Note: the PDK is modified. The flow below ran on IHP SG13G2 with a modified .lib file, in which the cells' delays, pin capacitances and power were randomly rescaled. The results are therefore not those of the original IHP SG13G2. The other PDK files (.lef, .gds, wire RC) are unchanged.

## src/rtl/alu_chain_seq.sv

```systemverilog
// Multi-byte sequencer that drives an external byte-wide ALU once per cycle and
// assembles a 1..4 byte result, chaining carry/shift bits between bytes.
module alu_chain_seq (
  input  logic        clk,
  input  logic        rst_n,
  input  logic        start_valid,
  output logic        start_ready,
  input  logic [3:0]  op,
  input  logic        xy,
  input  logic [1:0]  len,
  input  logic [31:0] opa,
  input  logic [31:0] opb,
  input  logic        cin_init,
  output logic [7:0]  alu_a,
  output logic [7:0]  alu_b,
  output logic [3:0]  alu_op,
  output logic        alu_xy,
  output logic        alu_cin,
  input  logic [7:0]  alu_q,
  input  logic        alu_cout,
  output logic        res_valid,
  input  logic        res_ready,
  output logic [31:0] result,
  output logic        cout_final,
  output logic        zero
);

  typedef enum logic [1:0] {IDLE, RUN, DONE} state_t;

  state_t      state_q, state_d;
  logic [3:0]  op_q, op_d;
  logic        xy_q, xy_d;
  logic [1:0]  len_q, len_d;
  logic [31:0] opa_q, opa_d, opb_q, opb_d;
  logic        cin_init_q, cin_init_d;
  logic [31:0] result_q, result_d;
  logic        cout_final_q, cout_final_d;
  logic [2:0]  k_q, k_d;
  logic        drv_q, drv_d;
  logic [1:0]  drv_idx_q, drv_idx_d;
  logic        drv_last_q, drv_last_d;
  logic [7:0]  alu_a_q, alu_a_d, alu_b_q, alu_b_d;
  logic [3:0]  alu_op_q, alu_op_d;
  logic        alu_xy_q, alu_xy_d;
  logic        alu_cin_q, alu_cin_d;

  logic        shr;
  logic [1:0]  issue_idx;
  logic [3:0]  chain_op;

  // Shift-right walks from the top byte down so the shifted-out bit feeds the next lower byte.
  assign shr       = (op_q[3:2] == 2'b11);
  assign issue_idx = shr ? (len_q - k_q[1:0]) : k_q[1:0];

  always_comb begin
    chain_op = op_q;
    case (op_q[3:2])
      2'b01:   chain_op = {2'b01, op_q[1], 1'b1};
      2'b10,
      2'b11:   chain_op = {op_q[3:2], 2'b01};
      default: chain_op = op_q;
    endcase
  end

  // The ALU-facing outputs come from flops: a byte is issued on one edge and its
  // combinational answer is captured on the next, so RUN spends one extra staging cycle.
  always_comb begin
    state_d      = state_q;
    op_d         = op_q;
    xy_d         = xy_q;
    len_d        = len_q;
    opa_d        = opa_q;
    opb_d        = opb_q;
    cin_init_d   = cin_init_q;
    result_d     = result_q;
    cout_final_d = cout_final_q;
    k_d          = k_q;
    drv_d        = 1'b0;
    drv_idx_d    = drv_idx_q;
    drv_last_d   = 1'b0;
    alu_a_d      = 8'h00;
    alu_b_d      = 8'h00;
    alu_op_d     = 4'h0;
    alu_xy_d     = 1'b0;
    alu_cin_d    = 1'b0;

    case (state_q)
      IDLE: begin
        if (start_valid) begin
          state_d      = RUN;
          op_d         = op;
          xy_d         = xy;
          len_d        = len;
          opa_d        = opa;
          opb_d        = opb;
          cin_init_d   = cin_init;
          result_d     = 32'h0;
          cout_final_d = 1'b0;
          k_d          = 3'd0;
        end
      end
      RUN: begin
        if (drv_q) begin
          result_d[{drv_idx_q, 3'b000} +: 8] = alu_q;
          if (drv_last_q) begin
            cout_final_d = alu_cout;
            state_d      = DONE;
          end
        end
        if (k_q <= {1'b0, len_q}) begin
          drv_d      = 1'b1;
          drv_idx_d  = issue_idx;
          drv_last_d = (k_q[1:0] == len_q);
          alu_a_d    = opa_q[{issue_idx, 3'b000} +: 8];
          alu_b_d    = opb_q[{issue_idx, 3'b000} +: 8];
          alu_op_d   = (k_q == 3'd0) ? op_q : chain_op;
          alu_cin_d  = (k_q == 3'd0) ? cin_init_q : alu_cout;
          alu_xy_d   = xy_q;
          k_d        = k_q + 3'd1;
        end
      end
      DONE: begin
        if (res_ready) begin
          state_d = IDLE;
        end
      end
      default: state_d = IDLE;
    endcase
  end

  always_ff @(posedge clk) begin
    if (!rst_n) begin
      state_q      <= IDLE;
      op_q         <= 4'h0;
      xy_q         <= 1'b0;
      len_q        <= 2'd0;
      opa_q        <= 32'h0;
      opb_q        <= 32'h0;
      cin_init_q   <= 1'b0;
      result_q     <= 32'h0;
      cout_final_q <= 1'b0;
      k_q          <= 3'd0;
      drv_q        <= 1'b0;
      drv_idx_q    <= 2'd0;
      drv_last_q   <= 1'b0;
      alu_a_q      <= 8'h00;
      alu_b_q      <= 8'h00;
      alu_op_q     <= 4'h0;
      alu_xy_q     <= 1'b0;
      alu_cin_q    <= 1'b0;
    end else begin
      state_q      <= state_d;
      op_q         <= op_d;
      xy_q         <= xy_d;
      len_q        <= len_d;
      opa_q        <= opa_d;
      opb_q        <= opb_d;
      cin_init_q   <= cin_init_d;
      result_q     <= result_d;
      cout_final_q <= cout_final_d;
      k_q          <= k_d;
      drv_q        <= drv_d;
      drv_idx_q    <= drv_idx_d;
      drv_last_q   <= drv_last_d;
      alu_a_q      <= alu_a_d;
      alu_b_q      <= alu_b_d;
      alu_op_q     <= alu_op_d;
      alu_xy_q     <= alu_xy_d;
      alu_cin_q    <= alu_cin_d;
    end
  end

  assign start_ready = (state_q == IDLE);
  assign res_valid   = (state_q == DONE);
  assign result      = result_q;
  assign cout_final  = cout_final_q;
  assign zero        = (result_q == 32'h0);
  assign alu_a       = alu_a_q;
  assign alu_b       = alu_b_q;
  assign alu_op      = alu_op_q;
  assign alu_xy      = alu_xy_q;
  assign alu_cin     = alu_cin_q;

endmodule

```

## config.mk

```make
export PLATFORM = ihp-sg13g2
export DESIGN_NAME = alu_chain_seq
export DESIGN_NICKNAME = d
export VERILOG_FILES = /design/src/rtl/alu_chain_seq.sv
export SDC_FILE = /design/constraint.sdc
export NUM_CORES = 1
export LEC_CHECK = 0
export CAP_MARGIN = 20
export CORE_MARGIN = 35
export CORE_UTILIZATION = 40
export DETAILED_ROUTE_END_ITERATION = 12
export DONT_BUFFER_PORTS = 1
export GPL_TIMING_DRIVEN = 0
export LIB_FILES = /design/modified/sg13g2_stdcell_typ_1p20V_25C.lib
export SYNTH_ARGS = -nofsm -noshare
export SYNTH_HDL_FRONTEND = slang
export SYNTH_SLANG_ARGS = --single-unit
```

## constraint.sdc

```tcl
create_clock -name clk -period 1.2 [get_ports clk]
set_clock_uncertainty 0.05 [all_clocks]
set_input_delay 0.3 -clock clk [delete_from_list [all_inputs] [get_ports clk]]
set_output_delay 0.3 -clock clk [all_outputs]
set_load 0.02 [all_outputs]
```

## ihp-sg13g2_excerpts/config.mk

```make
# Excerpt of ihp-sg13g2/config.mk
# The design's config.mk overrides what is set with ?=.
export DONT_USE_CELLS += \
sg13g2_lgcp_1 \
sg13g2_sighold \
sg13g2_slgcp_1 \
sg13g2_dfrbp_2
export IO_PLACER_V ?= Metal2
export IO_PLACER_H ?= Metal3
export CORE_MARGIN ?= 17.5
export PLACE_DENSITY ?= 0.65
export MIN_ROUTING_LAYER    ?= Metal2
export MAX_ROUTING_LAYER    ?= Metal5
```

## ihp-sg13g2_excerpts/tech.lef

```lef
# Excerpt of ihp-sg13g2/lef/sg13g2_tech.lef
LAYER Metal1
  TYPE ROUTING ;
  DIRECTION HORIZONTAL ;
  PITCH 0.42 ;
  WIDTH 0.16 ;
END Metal1
LAYER Metal2
  TYPE ROUTING ;
  DIRECTION VERTICAL ;
  PITCH 0.48 ;
  WIDTH 0.20 ;
END Metal2
LAYER Metal3
  TYPE ROUTING ;
  DIRECTION HORIZONTAL ;
  PITCH 0.42 ;
  WIDTH 0.20 ;
END Metal3
LAYER Metal4
  TYPE ROUTING ;
  DIRECTION VERTICAL ;
  PITCH 0.48 ;
  WIDTH 0.20 ;
END Metal4
LAYER Metal5
  TYPE ROUTING ;
  DIRECTION HORIZONTAL ;
  PITCH 0.42 ;
  WIDTH 0.20 ;
END Metal5
# Excerpt of ihp-sg13g2/lef/sg13g2_stdcell.lef
SITE CoreSite
  CLASS CORE ;
  SIZE 0.48 BY 3.78 ;
END CoreSite
```

## ihp-sg13g2_excerpts/setRC.tcl

```tcl
# Excerpt of ihp-sg13g2/setRC.tcl
# Resistance in kohm and capacitance in pF, per um of wire. Final timing uses extracted values instead.
set_layer_rc -layer Metal2 -resistance 2.53519E-03 -capacitance 1.69121E-04
set_layer_rc -layer Metal3 -resistance 1.54329E-03 -capacitance 1.82832E-04
set_layer_rc -layer Metal4 -resistance 6.31424E-04 -capacitance 1.66454E-04
set_layer_rc -layer Metal5 -resistance 6.84051E-04 -capacitance 8.57431E-05
set_wire_rc -signal -resistance 2.07259E-03 -capacitance 1.73072E-04
set_wire_rc -clock -resistance 2.48603E-03 -capacitance 1.44812E-04
```

## ihp-sg13g2_excerpts/modified/cells.lib

```liberty
/* Modified .lib (not the original IHP SG13G2 values) */
/* An excerpt, not the whole library; the values are the modified ones that the flow read. It holds,
   for a selection of cell families, the type with the most instances after synthesis of the first
   run. It also covers part of the worst setup path after synthesis of the first run. Delay tables
   are given for some arcs of that path, cut to the rows and columns near its slews and loads.
   Further tables are examples, with their first few index points only. Other cells, attributes and
   tables are omitted. */
/* /design/modified/sg13g2_stdcell_typ_1p20V_25C.lib (modified) */
library (sg13g2_stdcell_typ_1p20V_25C) {
  delay_model : table_lookup;
  capacitive_load_unit (1,pf);
  leakage_power_unit : "1pW";
  time_unit : "1ns";
  voltage_unit : "1V";
  nom_voltage : 1.2;
  power_lut_template (POWER_7x7ds1) {
    variable_1 : input_transition_time;
    variable_2 : total_output_net_capacitance;
  }
  lu_table_template (TIMING_DELAY_7x7ds1) {
    variable_1 : input_net_transition;
    variable_2 : total_output_net_capacitance;
  }
  power_lut_template (passive_POWER_7x1ds1) {
    variable_1 : input_transition_time;
  }
  cell (sg13g2_a21oi_1) {
    area : 9.072;
    cell_leakage_power : 95.0159;
    pin (Y) {
      direction : "output";
      function : "!((A1*A2)+B1)";
      timing () {
        related_pin : "A1";
        timing_sense : negative_unate;
        timing_type : combinational;
        cell_rise (TIMING_DELAY_7x7ds1) {
          index_1 ("0.0186, 0.0966");
          index_2 ("0.001, 0.0234");
          values ( \
            "0.0300225, 0.11437", \
            "0.0464946, 0.135144" \
          );
        }
      }
      internal_power () {
        related_pin : "B1";
        rise_power (POWER_7x7ds1) {
          index_1 ("0.0186, 0.0966, 0.174");
          index_2 ("0.001, 0.0234");
          values ( \
            "0.00229297, 0.00275047", \
            "0.00223219, 0.00249601", \
            "0.00238965, 0.00241774" \
          );
        }
      }
    }
    pin (A1) {
      direction : "input";
      capacitance : 0.00334545;
      rise_capacitance : 0.00331437;
      fall_capacitance : 0.00337653;
    }
    pin (A2) {
      direction : "input";
      capacitance : 0.00338493;
      rise_capacitance : 0.00343636;
      fall_capacitance : 0.00333351;
    }
    pin (B1) {
      direction : "input";
      capacitance : 0.0031949;
      rise_capacitance : 0.00327317;
      fall_capacitance : 0.00311665;
    }
  }
  cell (sg13g2_and2_1) {
    area : 9.072;
    cell_leakage_power : 112.84;
    pin (X) {
      direction : "output";
      function : "(A*B)";
      timing () {
        related_pin : "A";
        timing_sense : positive_unate;
        timing_type : combinational;
        cell_rise (TIMING_DELAY_7x7ds1) {
          index_1 ("0.0186, 0.0966, 0.174");
          index_2 ("0.001, 0.0234, 0.039");
          values ( \
            "0.0676235, 0.137784, 0.182361", \
            "0.100457, 0.17161, 0.216109", \
            "0.122003, 0.193999, 0.238729" \
          );
        }
      }
    }
    pin (A) {
      direction : "input";
      capacitance : 0.00205947;
      rise_capacitance : 0.00206094;
      fall_capacitance : 0.002058;
    }
    pin (B) {
      direction : "input";
      capacitance : 0.00205426;
      rise_capacitance : 0.0020975;
      fall_capacitance : 0.00201102;
    }
  }
  cell (sg13g2_buf_1) {
    area : 7.2576;
    cell_leakage_power : 102.595;
    pin (X) {
      direction : "output";
      function : "A";
      timing () {
        related_pin : "A";
        timing_sense : positive_unate;
        timing_type : combinational;
        cell_rise (TIMING_DELAY_7x7ds1) {
          index_1 ("0.0186, 0.0966, 0.174");
          index_2 ("0.001, 0.0234");
          values ( \
            "0.0342936, 0.0795673", \
            "0.0572523, 0.102967", \
            "0.0716137, 0.117838" \
          );
        }
      }
    }
    pin (A) {
      direction : "input";
      capacitance : 0.00228602;
      rise_capacitance : 0.00231566;
      fall_capacitance : 0.00225639;
    }
  }
  cell (sg13g2_dfrbpq_1) {
    area : 48.9888;
    cell_leakage_power : 290.994;
    pin (Q) {
      direction : "output";
      function : "IQ";
      timing () {
        related_pin : "CLK";
        timing_sense : non_unate;
        timing_type : rising_edge;
        cell_fall (TIMING_DELAY_7x7ds1) {
          index_1 ("0.0186, 0.0966");
          index_2 ("0.0234, 0.039");
          values ( \
            "0.209118, 0.243731", \
            "0.246853, 0.281603" \
          );
        }
      }
    }
    pin (CLK) {
      direction : "input";
      capacitance : 0.00232653;
      rise_capacitance : 0.00249425;
      fall_capacitance : 0.00213085;
      internal_power () {
        rise_power (passive_POWER_7x1ds1) {
          index_1 ("0.0186, 0.0966");
          values ( \
            "0.0127038, 0.0122596" \
          );
        }
      }
    }
    pin (D) {
      direction : "input";
      capacitance : 0.00119248;
      rise_capacitance : 0.00118401;
      fall_capacitance : 0.00120096;
    }
    pin (RESET_B) {
      direction : "input";
      capacitance : 0.00427279;
      rise_capacitance : 0.00428114;
      fall_capacitance : 0.00426584;
    }
    ff (IQ,IQN) {
      clear : "RESET_B'";
      clocked_on : "CLK";
      next_state : "D";
    }
  }
  cell (sg13g2_inv_1) {
    area : 5.4432;
    cell_leakage_power : 27.0914;
    pin (Y) {
      direction : "output";
      function : "!(A)";
      timing () {
        related_pin : "A";
        timing_sense : negative_unate;
        timing_type : combinational;
        cell_rise (TIMING_DELAY_7x7ds1) {
          index_1 ("0.0186, 0.0966");
          index_2 ("0.001, 0.0234, 0.039");
          values ( \
            "0.0117219, 0.0483912, 0.0730381", \
            "0.022705, 0.072606, 0.0982349" \
          );
        }
      }
    }
    pin (A) {
      direction : "input";
      capacitance : 0.00298215;
      rise_capacitance : 0.00303597;
      fall_capacitance : 0.00292834;
    }
  }
  cell (sg13g2_mux4_1) {
    area : 38.1024;
    cell_leakage_power : 269.685;
    pin (X) {
      direction : "output";
      function : "(A0*(!S0*!S1))+(A1*(S0*!S1))+(A2*(!S0*S1))+(A3*(S0*S1))";
      timing () {
        related_pin : "A0";
        timing_sense : positive_unate;
        timing_type : combinational;
        cell_rise (TIMING_DELAY_7x7ds1) {
          index_1 ("0.0186, 0.0966, 0.174");
          index_2 ("0.001, 0.0234");
          values ( \
            "0.0852457, 0.134649", \
            "0.105677, 0.155163", \
            "0.122762, 0.172836" \
          );
        }
      }
    }
    pin (A0) {
      direction : "input";
      capacitance : 0.00228157;
      rise_capacitance : 0.00231722;
      fall_capacitance : 0.00224591;
    }
    pin (A1) {
      direction : "input";
      capacitance : 0.00226299;
      rise_capacitance : 0.00229645;
      fall_capacitance : 0.00222953;
    }
    pin (A2) {
      direction : "input";
      capacitance : 0.00228046;
      rise_capacitance : 0.0023147;
      fall_capacitance : 0.00224623;
    }
    pin (A3) {
      direction : "input";
      capacitance : 0.0023311;
      rise_capacitance : 0.00236438;
      fall_capacitance : 0.00229782;
    }
    pin (S0) {
      direction : "input";
      capacitance : 0.006764;
      rise_capacitance : 0.00806114;
      fall_capacitance : 0.00546686;
    }
    pin (S1) {
      direction : "input";
      capacitance : 0.0041148;
      rise_capacitance : 0.00416011;
      fall_capacitance : 0.0040695;
    }
  }
  cell (sg13g2_nand2_1) {
    area : 7.2576;
    cell_leakage_power : 36.5605;
    pin (Y) {
      direction : "output";
      function : "!(A*B)";
      internal_power () {
        related_pin : "B";
        rise_power (POWER_7x7ds1) {
          index_1 ("0.0186, 0.0966");
          index_2 ("0.001, 0.0234, 0.039");
          values ( \
            "0.00195651, 0.00210449, 0.00207974", \
            "0.0018035, 0.00196796, 0.00197317" \
          );
        }
      }
    }
    pin (A) {
      direction : "input";
      capacitance : 0.00259734;
      rise_capacitance : 0.00263488;
      fall_capacitance : 0.0025598;
    }
    pin (B) {
      direction : "input";
      capacitance : 0.00268031;
      rise_capacitance : 0.00278643;
      fall_capacitance : 0.00257418;
    }
  }
  cell (sg13g2_nand4_1) {
    area : 10.8864;
    pin (Y) {
      direction : "output";
      function : "!(A*B*C*D)";
      timing () {
        related_pin : "D";
        timing_sense : negative_unate;
        timing_type : combinational;
        cell_fall (TIMING_DELAY_7x7ds1) {
          index_1 ("0.0966, 0.174");
          index_2 ("0.001, 0.0234");
          values ( \
            "0.071804, 0.19139", \
            "0.08349, 0.206868" \
          );
        }
      }
    }
    pin (A) {
      direction : "input";
      capacitance : 0.00258393;
      rise_capacitance : 0.00261222;
      fall_capacitance : 0.00255562;
    }
    pin (B) {
      direction : "input";
      capacitance : 0.00270931;
      rise_capacitance : 0.00279628;
      fall_capacitance : 0.00262232;
    }
    pin (C) {
      direction : "input";
      capacitance : 0.00272616;
      rise_capacitance : 0.00282458;
      fall_capacitance : 0.00262775;
    }
    pin (D) {
      direction : "input";
      capacitance : 0.00269941;
      rise_capacitance : 0.00280914;
      fall_capacitance : 0.00258968;
    }
  }
  cell (sg13g2_nor2_1) {
    area : 7.2576;
    cell_leakage_power : 39.8033;
    pin (Y) {
      direction : "output";
      function : "!(A+B)";
      timing () {
        related_pin : "A";
        timing_sense : negative_unate;
        timing_type : combinational;
        cell_rise (TIMING_DELAY_7x7ds1) {
          index_1 ("0.0186, 0.0966");
          index_2 ("0.001, 0.0234, 0.039");
          values ( \
            "0.0453037, 0.18675, 0.283712", \
            "0.0708594, 0.220363, 0.317651" \
          );
        }
      }
    }
    pin (A) {
      direction : "input";
      capacitance : 0.00243254;
      rise_capacitance : 0.00240974;
      fall_capacitance : 0.00245534;
    }
    pin (B) {
      direction : "input";
      capacitance : 0.00233525;
      rise_capacitance : 0.00239422;
      fall_capacitance : 0.00227627;
    }
  }
  cell (sg13g2_nor4_1) {
    area : 10.8864;
    pin (Y) {
      direction : "output";
      function : "!(A+B+C+D)";
      timing () {
        related_pin : "A";
        timing_sense : negative_unate;
        timing_type : combinational;
        cell_rise (TIMING_DELAY_7x7ds1) {
          index_1 ("0.0186, 0.0966");
          index_2 ("0.001, 0.0234, 0.039");
          values ( \
            "0.12514, 0.41321, 0.611248", \
            "0.152454, 0.441367, 0.639905" \
          );
        }
      }
    }
    pin (A) {
      direction : "input";
      capacitance : 0.0023894;
      rise_capacitance : 0.00236192;
      fall_capacitance : 0.00241687;
    }
    pin (B) {
      direction : "input";
      capacitance : 0.0024024;
      rise_capacitance : 0.0023951;
      fall_capacitance : 0.0024097;
    }
    pin (C) {
      direction : "input";
      capacitance : 0.00237786;
      rise_capacitance : 0.00238894;
      fall_capacitance : 0.00236678;
    }
    pin (D) {
      direction : "input";
      capacitance : 0.00226607;
      rise_capacitance : 0.00233957;
      fall_capacitance : 0.00219258;
    }
  }
  cell (sg13g2_o21ai_1) {
    area : 9.072;
    cell_leakage_power : 78.5168;
    pin (Y) {
      direction : "output";
      function : "!((A1+A2)*B1)";
      timing () {
        related_pin : "A1";
        timing_sense : negative_unate;
        timing_type : combinational;
        cell_rise (TIMING_DELAY_7x7ds1) {
          index_1 ("0.0186, 0.0966, 0.174");
          index_2 ("0.001, 0.0234, 0.039");
          values ( \
            "0.0728572, 0.243753, 0.360773", \
            "0.10393, 0.279075, 0.396402", \
            "0.124134, 0.309304, 0.427061" \
          );
        }
      }
    }
    pin (A1) {
      direction : "input";
      capacitance : 0.00310183;
      rise_capacitance : 0.00318705;
      fall_capacitance : 0.00301661;
    }
    pin (A2) {
      direction : "input";
      capacitance : 0.00307335;
      rise_capacitance : 0.00324534;
      fall_capacitance : 0.00290137;
    }
    pin (B1) {
      direction : "input";
      capacitance : 0.00295286;
      rise_capacitance : 0.00303565;
      fall_capacitance : 0.00287007;
    }
  }
  cell (sg13g2_or4_1) {
    area : 14.5152;
    cell_leakage_power : 76.9476;
    pin (X) {
      direction : "output";
      function : "(A+B+C+D)";
      timing () {
        related_pin : "A";
        timing_sense : positive_unate;
        timing_type : combinational;
        cell_rise (TIMING_DELAY_7x7ds1) {
          index_1 ("0.0186, 0.0966, 0.174");
          index_2 ("0.001, 0.0234");
          values ( \
            "0.066199, 0.134447", \
            "0.108417, 0.176516", \
            "0.137591, 0.2069" \
          );
        }
      }
    }
    pin (A) {
      direction : "input";
      capacitance : 0.00269136;
      rise_capacitance : 0.00270506;
      fall_capacitance : 0.00267767;
    }
    pin (B) {
      direction : "input";
      capacitance : 0.00259704;
      rise_capacitance : 0.00263354;
      fall_capacitance : 0.00256054;
    }
    pin (C) {
      direction : "input";
      capacitance : 0.00256297;
      rise_capacitance : 0.00261598;
      fall_capacitance : 0.00250996;
    }
    pin (D) {
      direction : "input";
      capacitance : 0.00247758;
      rise_capacitance : 0.00258603;
      fall_capacitance : 0.00236913;
    }
  }
  cell (sg13g2_tiehi) {
    area : 7.2576;
    cell_leakage_power : 36.5816;
    pin (L_HI) {
      direction : "output";
      function : "1";
    }
  }
  cell (sg13g2_xnor2_1) {
    area : 14.5152;
    cell_leakage_power : 126.599;
    pin (Y) {
      direction : "output";
      function : "!(A^B)";
      timing () {
        related_pin : "A";
        timing_sense : non_unate;
        timing_type : combinational;
        cell_rise (TIMING_DELAY_7x7ds1) {
          index_1 ("0.0186, 0.0966, 0.174");
          index_2 ("0.001, 0.0234, 0.039");
          values ( \
            "0.0582038, 0.199464, 0.295691", \
            "0.0876734, 0.233884, 0.330501", \
            "0.105981, 0.263613, 0.361064" \
          );
        }
      }
    }
    pin (A) {
      direction : "input";
      capacitance : 0.00421634;
      rise_capacitance : 0.00424124;
      fall_capacitance : 0.00419145;
    }
    pin (B) {
      direction : "input";
      capacitance : 0.00381623;
      rise_capacitance : 0.00383221;
      fall_capacitance : 0.00380026;
    }
  }
}
```

Results with the modified .lib:
## Word-level counts from Yosys, hierarchy flattened

Cells that the tools add are included.

- Add/subtract/negate cells: 3
- $lt $le $gt $ge: 1
- Equal/unequal tests: 11
- Shift operators: 4
- Mux-type cells: 21
- Reduce and logical (&&, ||, !) cells: 13

Operators by type and width:

| kind | count |
|---|---|
| 32-bit two-way mux | 2 |
| 32-bit case mux with 2 select lines | 1 |
| 32-bit by 6-bit variable part select with 8-bit output | 2 |
| 32-bit bitwise mux | 1 |
| 32-bit logical NOT | 1 |
| 8-bit by 7-bit variable shift with 32-bit output, first input constant | 1 |
| 8-bit by 7-bit variable part select with 32-bit output | 1 |
| 2-bit two-way mux | 5 |
| 3-bit AND reduction | 3 |
| 2-bit inequality test, second input constant | 4 |
| 4-bit case mux with 2 select lines | 1 |
| 4-bit AND reduction | 2 |
| 5-bit negation with 7-bit output | 1 |
| 2-bit == test, second input constant | 3 |
| 3-bit two-way mux | 2 |
| 2-bit case mux with 3 select lines | 1 |
| 3-bit case mux with 2 select lines | 1 |
| 2-bit AND reduction | 3 |
| 1-bit two-way mux | 5 |
| 2-bit by 1-bit == test with 1-bit output, second input constant | 2 |
| 4-bit two-way mux | 1 |
| 3-bit by 1-bit adder with 3-bit output, second input constant | 1 |
| 3-bit by 2-bit less-or-equal comparator with 1-bit output | 1 |
| 3-bit logical NOT | 1 |
| other kinds (7) | 7 |

- Bits in registers: 136
- Input port bits: 85
- Output and inout bits: 58
- Word-level logic and storage cells: 71

## Depth between registers and ports, before layout

Gate-level depths: netlist of the first run.

- Depth in word-level cells: 5
- Gate-level depth with buffers: 9
- Gate-level depth less buffers: 6

## Least setup slack after synthesis of the first run

Ideal clock, no wire load.

- Path kind: register to output
- Start: reg result_q[24], in the netlist result[24]
- End: out zero
- Data arrival time: 0.641 ns
- Required time: 0.850 ns
- Path slack: 0.209 ns
- Cell stages (with the launch flop): 4
- Path buffers: 0
- Path through: dfrbpq_1 > nor4_1 > nand4_1 > nor2_1

- Longest elaborated chain between the ends: 1

Ends and longest elaborated chain:

| what | RTL line | text |
|---|---|---|
| start: declaration | 36 | `logic [31:0] result_q, result_d;` |
| start signal: assignment | 159 | `result_q <= result_d;` |
| 32-bit logical NOT | 177 | `assign zero = (result_q == 32'h0);` |
| end: declaration | 25 | `output logic zero` |

Every way passes these cells.

## Worst setup path in the final report of the first run

- Start: reg result_q[9], in the netlist result[9]
- End: out zero

Same word-level chain as after synthesis.

## Use of the excerpt's cells after synthesis of the first run

Cells by type:

| cell | count | total area (um^2) |
|---|---|---|
| nand2_1 | 152 | 1103.2 |
| dfrbpq_1 | 136 | 6662.5 |
| a21oi_1 | 79 | 716.7 |
| nor2_1 | 38 | 275.8 |
| and2_1 | 24 | 217.7 |
| buf_1 | 19 | 137.9 |
| mux4_1 | 16 | 609.6 |
| nor4_1 | 8 | 87.1 |
| nand4_1 | 5 | 54.4 |
| inv_1 | 5 | 27.2 |
| o21ai_1 | 3 | 27.2 |
| or4_1 | 1 | 14.5 |
| xnor2_1 | 1 | 14.5 |
| tiehi | 1 | 7.3 |
| types not in the excerpt (22) | 95 | 1314.1 |
| total | 583 | 11269.7 |

## Cell delays on the worst setup path before layout of the first run

Ideal clock, no wire load.

- Path kind: register to output
- Launch clock arrival: 0.0000 ns

Arc by arc:

| cell | arc | edges | slew at the input (ns) | load (pF) | arc delay (ns) | arrival at the output (ns) |
|---|---|---|---|---|---|---|
| dfrbpq_1 | CLK -> Q | rise -> fall | 0.0000 | 0.0257 | 0.2052 | 0.2052 |
| nor4_1 | A -> Y | fall -> rise | 0.0855 | 0.0028 | 0.1719 | 0.3771 |
| nand4_1 | D -> Y | rise -> fall | 0.1259 | 0.0025 | 0.0841 | 0.4612 |
| nor2_1 | A -> Y | fall -> rise | 0.0538 | 0.0200 | 0.1799 | 0.6411 |

- Data arrival time: 0.6411 ns
- Required time: 0.8500 ns
- Path slack: 0.2089 ns

Results with the modified .lib:
==> results.txt, run 1 <==
share of total power consumed by net switching: 0.150
most numerous cell in the Yosys netlist: sg13g2_nand2_1
sink of the worst hold path: opb_q[28]$_SDFFE_PN0P_
kind of capture point of the worst setup path: output port
worst hold margin: 85.8 ps
clock tree root driver cell: sg13g2_buf_8
power per unit of standard cell area: 935 nW/µm²
num ports: 143
part of the cycle the worst path needs: 1.04
H-Tree Depth: 5
CTS Sinks: 136
launch instance of the worst register-to-register path: k_q[1]$_SDFFE_PN0P_
Unique masters post-synth: 36
part of the Yosys area used for sequential elements: 0.591
die boundary height: 238 µm
Slew headroom: 0.875
Total GRT Usage: 0.0634
port bufs: 0
depth of the worst register-to-register path: 10
pin count of the biggest net entering global routing: 17
number of max-fanout violations in the final report: 1
end of the worst register-to-register path: alu_a[1]$_SDFF_PN0_
flip-flop cell with the highest count after synthesis: sg13g2_dfrbpq_1
total half-perimeter wirelength after legalization and detailed placement: 22.1 mm
count of synthesis-stage warnings from yosys: 1
path type of the worst min-delay path: in -> reg
final estimated routing congestion in global placement: 0.559
flip-flop and latch count after synthesis: 136
core box area: 27200 µm²
number of antenna violations at the first check in global routing: 0
share of power burned in registers: 0.554
Cells after Synth: 583
proportion of layout cells with a drive suffix above 1: 0.161
first-pass GRT wire length: 39.8 mm
Synth Cell Area: 11300 µm²
Max Root-Sink Buffers: 3
Worst Path Max Fanout: 3
outcome: finished with violations
area growth from synthesis to layout: 26.9%
Hold Violations, Final: 0
startpoint types: register
transition time at the pin with the least slew margin: 313 ps
CTS Buf Count: 49
post-route setup slack: -46.4 ps
Post-layout nets: 893
vias in the first global route: 4938
total setup violations reported at the end of the flow: 1
Die ar.: 56600 µm²
worst hold start: opb[28]
DRC violation count after routing: 0
cell depth of the worst hold path: 2
Routed WL per cell: 33.6 µm
net switching power of the design: 0.00201 W
most area-hungry cell type in the Yosys netlist: sg13g2_dfrbpq_1
source-to-sink clock delay at the later pin of the worst-skew pair: 240 ps
data required time of the critical path: 850 ps
critical path start-end classification: reg -> out
hold buffer count at cts: 0
FMAX: 802 MHz
Initial DRC Count: 252
CTS tree: built
Logic pwr share: 0.052
Yosys top cell area share: 0.591
Setup Total Neg Slack: -46.4 ps
clock transition at the registers of the reported paths: 20 ps
placed cell area: 12500 µm²
number of well taps: 0
crit path time final: 1250 ps
worst endpoint data arrival time: 900 ps
Initial Util: 0.414
synthesized area per cell: 19.3 µm²
fill cell count: 1484
unrepaired setup endpoints after global routing: yes
floorplan die width: 238 µm
post-layout total power: 0.0134 W
Clk network pwr share: 0.394
number of core rows: 43
final-report max-slew violation count: 0
R2R Setup Slk: 60 ps
1st-pass router iterations: 4
Routed Antenna Nets: 0
Worst IR Drop VDD: 9.13 mV
global route total overflow: 0
detailed-routed wire length on Metal3: 12.0 mm
violations in the final reports: max-fanout violations, negative setup slack
length of routed wiring on Metal2: 14.9 mm
total wirelength of the detailed-routed design: 27.4 mm
antenna cell count: 0
length of routed Metal4 wiring: 470 µm
top cells by count, synth: sg13g2_nand2_1 (152), sg13g2_dfrbpq_1 (136), sg13g2_a21oi_1 (79)
Synth area leaders: sg13g2_dfrbpq_1 (59%), sg13g2_nand2_1 (9.8%), sg13g2_a21oi_1 (6.4%), sg13g2_mux4_1 (5.4%), sg13g2_a22oi_1 (3.4%)
via count of the routed design: 4705
Cell Int Power: 0.0114 W
final design area excluding fillers: 14300 µm²
leakage dissipation: 584 nW
count of max-cap constraint violations: 0
average vias per placed instance: 5.78
worst max-delay path, stage by stage (launching register included):
cell and delay (ps):
sg13g2_dfrbpq_2 220, sg13g2_nor4_2 200, sg13g2_nand4_1 100, sg13g2_nor2_2 140
layout by cell type, fill, tap and decap left out, drive strengths merged:
cell / count
nor2: 38
o21ai: 3
nand2: 153
xor2: 1
or2: 1
inv: 7
mux4: 16
and3: 1
a21oi: 84
and2: 24
nor2b: 10
nand3: 2
nor4: 9
tiehi: 136
mux2: 3
nand4: 5
or3: 1
nand3b: 2
or4: 1
buf: 138
dfrbpq: 136
xnor2: 1
nor3: 2
a22oi: 35
nand2b: 5
cell type report:
cell class / instances / area [µm²] / area share
Buffer: 42 / 624 / 0.0436
Clock buffer: 57 / 1560 / 0.109
Inverter: 7 / 49.0 / 0.00343
Multi-Input combinational cell: 397 / 4030 / 0.282
Sequential cell: 136 / 6700 / 0.469
Tie cell: 136 / 987 / 0.0690
Timing Repair Buffer: 39 / 350 / 0.0245
per-stage QoR:
stage | std cells | setup slack [ps] | utilization
final | 814 | -46.4 | 0.525
after global routing | 814 | -102 | 0.525
after CTS | 808 | -76.2 | 0.522
after detailed placement | 751 | -407 | 0.459
after global placement | 718 | 21.2 | 0.450
after floorplan | 718 | 209 | -
flip-flops by register name, indices dropped and copies added, names as in the netlist, 2 cells and up:
name	count
opa_q	32
alu_a	8
len_q	2
state_q	2
alu_b	8
alu_op	4
op_q	4
opb_q	32
k_q	3
drv_idx_q	2
result	32
routing by layer:
layer	GRT usage	share of wire	vias up
Metal3	0.102	0.44	88
Metal2	0.157	0.54	2165
Metal4	0	0.017	0
Metal1	-	-	2452
Metal5	0	0	-
worst max path at each step:
stage	from	end	cells after the start
global placement	state_q[0]$_SDFFE_PN0P_	opa_q[29]$_SDFFE_PN0P_	7
finish	result[9]$_SDFFE_PN0P_	zero	3
global route	result[8]$_SDFFE_PN0P_	zero	3
CTS	result[8]$_SDFFE_PN0P_	zero	3
floorplan	result[24]$_SDFFE_PN0P_	zero	3
detailed placement	state_q[0]$_SDFFE_PN0P_	opa_q[15]$_SDFFE_PN0P_	9
power by group through the flow:
stage	logic, W	registers (W)	clock network, W
after floorplan	0.000515	0.00740	0
after global placement	0.000623	0.00743	0
after detailed placement	0.000676	0.00743	0
after CTS	0.000687	0.00740	0.00531
after global routing	0.000772	0.00741	0.00552
final	0.000701	0.00740	0.00526
logic make-up after synthesis:
| kind of cell | synth area share |
|---|---|
| and+or+nand+nor | 0.181 |
| AOI/OAI and AO/OA | 0.106 |
| DFF | 0.591 |
| xor gates and xnor gates | 0.00258 |
| buffers and inverters | 0.0597 |
| other | 0.000644 |
| muxes | 0.0589 |
what timing repair did:
item / in CTS / in global routing
endpoints found under the setup margin: 80 / 75
cloned: 0 / 0
gates resized for setup: 40 / 11
pin swaps: 5 / 7
setup buffers: 0 / 6
(Power assumes the default switching activity.)
==> inputs of run 2 (changes only) <==
Settings changed: SETUP_SLACK_MARGIN from default to 0.02.
Results with the modified .lib:
==> results.txt, run 2 (synthesized netlist as in run 1, its figures left out) <==
outcome: finished with violations (unchanged)
violations in the final reports: max-fanout violations, negative setup slack (unchanged)
FMAX: 797 MHz (was 802 MHz)
number of buffers and inverters on the critical path: 0 (unchanged)
kind of capture point of the worst setup path: output port (unchanged)
hold buffer count at cts: 0 (unchanged)
Max Root-Sink Buffers: 3 (unchanged)
via count of the routed design: 4718 (was 4705)
number of max-fanout violations in the final report: 1 (unchanged)
final estimated routing congestion in global placement: 0.559 (unchanged)
Storage cell area: 6700 µm² (about the same)
source-to-sink clock delay at the later pin of the worst-skew pair: 240 ps (about the same)
die boundary height: 238 µm (unchanged)
1st-pass router iterations: 4 (unchanged)
Worst IR Drop VDD: 9.11 mV (was 9.13 mV)
total setup violations reported at the end of the flow: 1 (unchanged)
origin of the worst setup path: result[0]$_SDFFE_PN0P_ (was result[9]$_SDFFE_PN0P_)
multi-input logic area: 4030 µm² (about the same)
clock tree root driver cell: sg13g2_buf_8 (unchanged)
leading cell type in the layout, fill and taps excluded: sg13g2_nand2_1 (unchanged)
cell chain of the critical path: nor4_2, nand4_1, nor2_2 (unchanged)
part of the cycle the worst path needs: 1.05 (was 1.04)
crit path capture: zero (unchanged)
launch instance of the worst register-to-register path: op_q[3]$_SDFFE_PN0P_ (was k_q[1]$_SDFFE_PN0P_)
leakage dissipation: 583 nW (was 584 nW)
path type of the worst min-delay path: in -> reg (unchanged)
clock transition at the registers of the reported paths: 20 ps (about the same)
largest incremental delay on the critical path: 230 ps (was 220 ps)
most frequent cells in the layout: sg13g2_nand2_1 (152), sg13g2_tiehi (136), sg13g2_dfrbpq_1 (114) (was sg13g2_nand2_1 (152), sg13g2_tiehi (136), sg13g2_dfrbpq_1 (115))
pre-CTS setup slack: -407 ps (unchanged)
crit path time final: 1250 ps (about the same)
depth of the worst register-to-register path: 9 (was 10)
number of well taps: 0 (unchanged)
highest metal used: Metal5 (was Metal4)
Worst Path Max Fanout: 3 (unchanged)
number of core rows: 43 (unchanged)
num ports: 143 (unchanged)
final-report max-slew violation count: 0 (unchanged)
total wirelength of the detailed-routed design: 27.4 mm (about the same)
Die ar.: 56600 µm² (unchanged)
DRC violation count after routing: 0 (unchanged)
power per unit of standard cell area: 933 nW/µm² (was 935 nW/µm²)
R2R Setup Slk: 80 ps (was 60 ps)
cell depth of the worst setup path: 3 (unchanged)
floorplan die width: 238 µm (unchanged)
vias in the first global route: 4946 (was 4938)
port bufs: 0 (unchanged)
pin count of the biggest net entering global routing: 17 (unchanged)
CTS Buf Count: 49 (unchanged)
unrepaired setup endpoints after global routing: yes (unchanged)
core box area: 27200 µm² (unchanged)
Hold Violations, Final: 0 (unchanged)
area growth from synthesis to layout: 27.2% (was 26.9%)
H-Tree Depth: 5 (unchanged)
post-route setup slack: -54.1 ps (was -46.4 ps)
Routed WL per cell: 33.6 µm (about the same)
transition time at the pin with the least slew margin: 313 ps (about the same)
antenna cell count: 0 (unchanged)
placed cell area: 12500 µm² (unchanged)
final standard cell utilization of the core: 0.526 (was 0.525)
total half-perimeter wirelength after legalization and detailed placement: 22.1 mm (unchanged)
length of routed Metal4 wiring: 494 µm (was 470 µm)
Slew headroom: 0.875 (about the same)
CTS tree: built (unchanged)
worst endpoint data arrival time: 900 ps (about the same)
fill cell count: 1489 (was 1484)
Post-layout nets: 893 (unchanged)
number of antenna violations at the first check in global routing: 0 (unchanged)
proportion of layout cells with a drive suffix above 1: 0.165 (was 0.161)
Initial Util: 0.414 (unchanged)
first-pass GRT wire length: 39.9 mm (was 39.8 mm)
average vias per placed instance: 5.80 (was 5.78)
end of the worst register-to-register path: alu_a[1]$_SDFF_PN0_ (unchanged)
detailed-routed wire length on Metal3: 12.0 mm (about the same)
global route total overflow: 0 (unchanged)
length of routed wiring on Metal2: 14.9 mm (about the same)
Initial DRC Count: 236 (was 252)
Routed Antenna Nets: 0 (unchanged)
startpoint types: register (unchanged)
CP top delay family: simple AND/OR/NAND/NOR gates (unchanged)
data required time of the critical path: 850 ps (about the same)
Max stage delay cell, worst path: sg13g2_dfrbpq_2 (unchanged)
worst hold margin: 86.7 ps (was 85.8 ps)
count of max-cap constraint violations: 0 (unchanged)
Total GRT Usage: 0.0636 (was 0.0634)
critical path start-end classification: reg -> out (unchanged)
final design area excluding fillers: 14300 µm² (about the same)
CTS Sinks: 136 (unchanged)
-- run 2: cell types whose count changed in the layout (fill, tap and decap cells not counted) --
cell,before,now
sg13g2_buf_2,13,12
sg13g2_buf_1,52,51
sg13g2_and2_1,24,23
sg13g2_dfrbpq_2,21,22
sg13g2_dfrbpq_1,115,114
sg13g2_buf_8,47,49
sg13g2_and2_2,0,1
-- run 2: worst min path at each step --
stage / from / to / cells past startpoint
global placement: opa_q[8]$_SDFFE_PN0P_ / opa_q[8]$_SDFFE_PN0P_ / 2
floorplan: op_q[0]$_SDFFE_PN0P_ / alu_op[0]$_SDFF_PN0_ / 2
CTS: opb[2] / opb_q[2]$_SDFFE_PN0P_ / 2
finish: opb[2] / opb_q[2]$_SDFFE_PN0P_ / 2
detailed placement: op_q[0]$_SDFFE_PN0P_ / alu_op[0]$_SDFF_PN0_ / 2
global route: opb[28] / opb_q[28]$_SDFFE_PN0P_ / 2
-- run 2: through the flow --
step	setup TNS (ps)	cells	total power (W)
2_1_floorplan	0	718	0.00792
3_3_place_gp	0	718	0.00805
3_5_place_dp	-24810	751	0.00811
4_1_cts	-76.2	809	0.0134
5_1_grt	-102	814	0.0137
6_report	-54.1	814	0.0134
-- run 2: area by class of cell --
cell class / count / area share
timing repair buffer: 39 / 0.0259
multi-input combinational: 397 / 0.281
inverter: 7 / 0.00342
buffer: 42 / 0.0442
sequential: 136 / 0.468
clock buffer: 57 / 0.109
tie: 136 / 0.0689
-- run 2: per-layer routing --
layer,up-vias,track usage
Metal1,2450,-
Metal2,2164,0.158
Metal3,100,0.102
Metal4,4,0
Metal5,-,0
-- run 2: what timing repair did --
action | 4_1_cts | 5_1_grt
endpoints found under the setup margin | 80 | 67
pin swaps | 6 | 7
gates resized for setup | 41 | 17
setup buffers | 1 | 5
-- run 2: power by group --
group | total, W | internal, W | switching (W)
registers | 0.00740 | 0.00733 | 0.0000712
logic | 0.000709 | 0.000347 | 0.000362
clock network | 0.00526 | 0.00369 | 0.00158
==> inputs of run 3 (changes only) <==
--- a/config.mk
+++ b/config.mk
@@ -13,4 +13,5 @@
 export GPL_TIMING_DRIVEN = 0
 export LIB_FILES = /design/modified/sg13g2_stdcell_typ_1p20V_25C.lib
+export MAX_ROUTING_LAYER = Metal4
 export SETUP_SLACK_MARGIN = 0.02
 export SYNTH_ARGS = -nofsm -noshare
==> constraint.sdc (replaced) <==
create_clock -name clk -period 1.55 [get_ports clk]
set_clock_uncertainty 0.05 [all_clocks]
set_input_delay 0.3875 -clock clk [delete_from_list [all_inputs] [get_ports clk]]
set_output_delay 0.3875 -clock clk [all_outputs]
set_load 0.05 [all_outputs]
Results with the modified .lib:
==> results.txt, run 3 (synthesized netlist as in run 1, its figures left out) <==
port bufs: 0 (unchanged)
length of routed wiring on Metal2: 14.9 mm (about the same)
H-Tree Depth: 5 (unchanged)
CTS Buf Count: 49 (unchanged)
path type of the worst min-delay path: in -> reg (unchanged)
power per unit of standard cell area: 730 nW/µm² (was 933 nW/µm²)
critical path start-end classification: reg -> out (unchanged)
floorplan die width: 238 µm (unchanged)
fill cell count: 1493 (was 1489)
Total GRT Usage: 0.0879 (was 0.0636)
Routed WL per cell: 33.9 µm (was 33.6 µm)
unrepaired setup endpoints after global routing: yes (unchanged)
core box area: 27200 µm² (unchanged)
die boundary height: 238 µm (unchanged)
final-report max-slew violation count: 0 (unchanged)
transition time at the pin with the least slew margin: 574 ps (was 313 ps)
startpoint types: register (unchanged)
final estimated routing congestion in global placement: 0.701 (was 0.559)
number of max-fanout violations in the final report: 1 (unchanged)
total half-perimeter wirelength after legalization and detailed placement: 22.1 mm (unchanged)
kind of capture point of the worst setup path: output port (unchanged)
part of the cycle the worst path needs: 0.958
worst hold margin: 175 ps (was 86.7 ps)
CTS tree: built (unchanged)
proportion of layout cells with a drive suffix above 1: 0.156 (was 0.165)
via count of the routed design: 4678 (was 4718)
highest metal used: Metal4 (was Metal5)
total setup violations reported at the end of the flow: 0 (was 1)
global route total overflow: 0 (unchanged)
clock transition at the registers of the reported paths: 20 ps (about the same)
num ports: 143 (unchanged)
data required time of the critical path: 1110 ps (was 850 ps)
length of routed Metal4 wiring: 454 µm (was 494 µm)
crit path time final: 1480 ps
Worst IR Drop VDD: 7.31 mV (was 9.11 mV)
leading cell type in the layout, fill and taps excluded: sg13g2_nand2_1 (unchanged)
count of max-cap constraint violations: 0 (unchanged)
number of core rows: 43 (unchanged)
final standard cell utilization of the core: 0.521 (was 0.526)
violations in the final reports: max-fanout violations (was max-fanout violations, negative setup slack)
Routed Antenna Nets: 0 (unchanged)
hold buffer count at cts: 0 (unchanged)
Initial Util: 0.414 (unchanged)
outcome: finished with violations (unchanged)
number of well taps: 0 (unchanged)
CTS Sinks: 136 (unchanged)
vias in the first global route: 4998 (was 4946)
total wirelength of the detailed-routed design: 27.4 mm (about the same)
FMAX: 673 MHz
number of antenna violations at the first check in global routing: 0 (unchanged)
area growth from synthesis to layout: 25.9% (was 27.2%)
pin count of the biggest net entering global routing: 17 (unchanged)
most frequent cells in the layout: sg13g2_nand2_1 (152), sg13g2_tiehi (136), sg13g2_dfrbpq_1 (104) (was sg13g2_nand2_1 (152), sg13g2_tiehi (136), sg13g2_dfrbpq_1 (114))
Post-layout nets: 887 (was 893)
Die ar.: 56600 µm² (unchanged)
antenna cell count: 0 (unchanged)
Max Root-Sink Buffers: 3 (unchanged)
detailed-routed wire length on Metal3: 12.1 mm (was 12.0 mm)
Slew headroom: 0.771 (was 0.875)
DRC violation count after routing: 0 (unchanged)
first-pass GRT wire length: 39.9 mm (unchanged)
clock tree root driver cell: sg13g2_buf_8 (unchanged)
source-to-sink clock delay at the later pin of the worst-skew pair: 240 ps (about the same)
Hold Violations, Final: 0 (unchanged)
leakage dissipation: 587 nW (was 583 nW)
1st-pass router iterations: 4 (unchanged)
average vias per placed instance: 5.79 (was 5.80)
Worst Path Max Fanout: 3 (unchanged)
Initial DRC Count: 213 (was 236)
worst endpoint data arrival time: 1050 ps (was 900 ps)
==> run 3: cell types whose count changed in the layout (fill, tap and decap cells not counted), sizes merged <==
cell | before | now
buf | 138 | 132
==> run 3: power breakdown <==
group | total (W) | internal [W] | switching (W)
combinational | 0.000535 | 0.000253 | 0.000282
clock | 0.00408 | 0.00285 | 0.00123
sequential | 0.00574 | 0.00567 | 0.0000686
==> run 3: stage by stage <==
stage	std cells	worst slack, ps	setup TNS [ps]	power, W	area (µm²)
global placement	718	35.1	0	0.00625	12300
global route	808	17.0	0	0.0106	14200
detailed placement	751	-277	-15140	0.00629	12500
CTS	808	21.8	0	0.0104	14100
finish	808	65.2	0	0.0104	14200
floorplan	718	192	0	0.00615	12300
==> run 3: worst paths after layout <==
kind / startpoint / to / slack (ps) / cells past startpoint
worst max-delay path: result[0]$_SDFFE_PN0P_ / zero / 70 / 3
worst min-delay path: opb[4] / opb_q[4]$_SDFFE_PN0P_ / 170 / 2
worst max register to register: state_q[0]$_SDFFE_PN0P_ / opb_q[5]$_SDFFE_PN0P_ / 160 / 9
worst min register to register: op_q[0]$_SDFFE_PN0P_ / alu_op[0]$_SDFF_PN0_ / 200 / 2
==> run 3: layout make-up <==
cell class | count | area [µm²] | share of cell area
flip-flops and latches | 136 | 6720 | 0.474
multi-input cells | 397 | 4000 | 0.282
clock buffers | 57 | 1560 | 0.110
tie cells | 136 | 987 | 0.0696
plain buffers | 42 | 624 | 0.0440
repair buffers | 33 | 247 | 0.0174
inverters | 7 | 49.0 | 0.00345
==> run 3: per-layer routing <==
metal,global-route usage,vias up
Metal3,0.102,86
Metal4,0,0
Metal5,-,-
Metal1,-,2436
Metal2,0.159,2156
==> run 3: worst max-delay path, stage by stage, from the launching register on <==
cell and delay (ps):
sg13g2_dfrbpq_2 260, sg13g2_nor4_2 220, sg13g2_nand4_1 100, sg13g2_nor2_2 230
==> run 3: timing repair <==
action,in CTS,in global routing
setup buffers,0,0
hold endpoints to repair,0,0
pin swaps,2,5
cloned,0,0
endpoints found under the setup margin,72,3
resized for setup,36,6
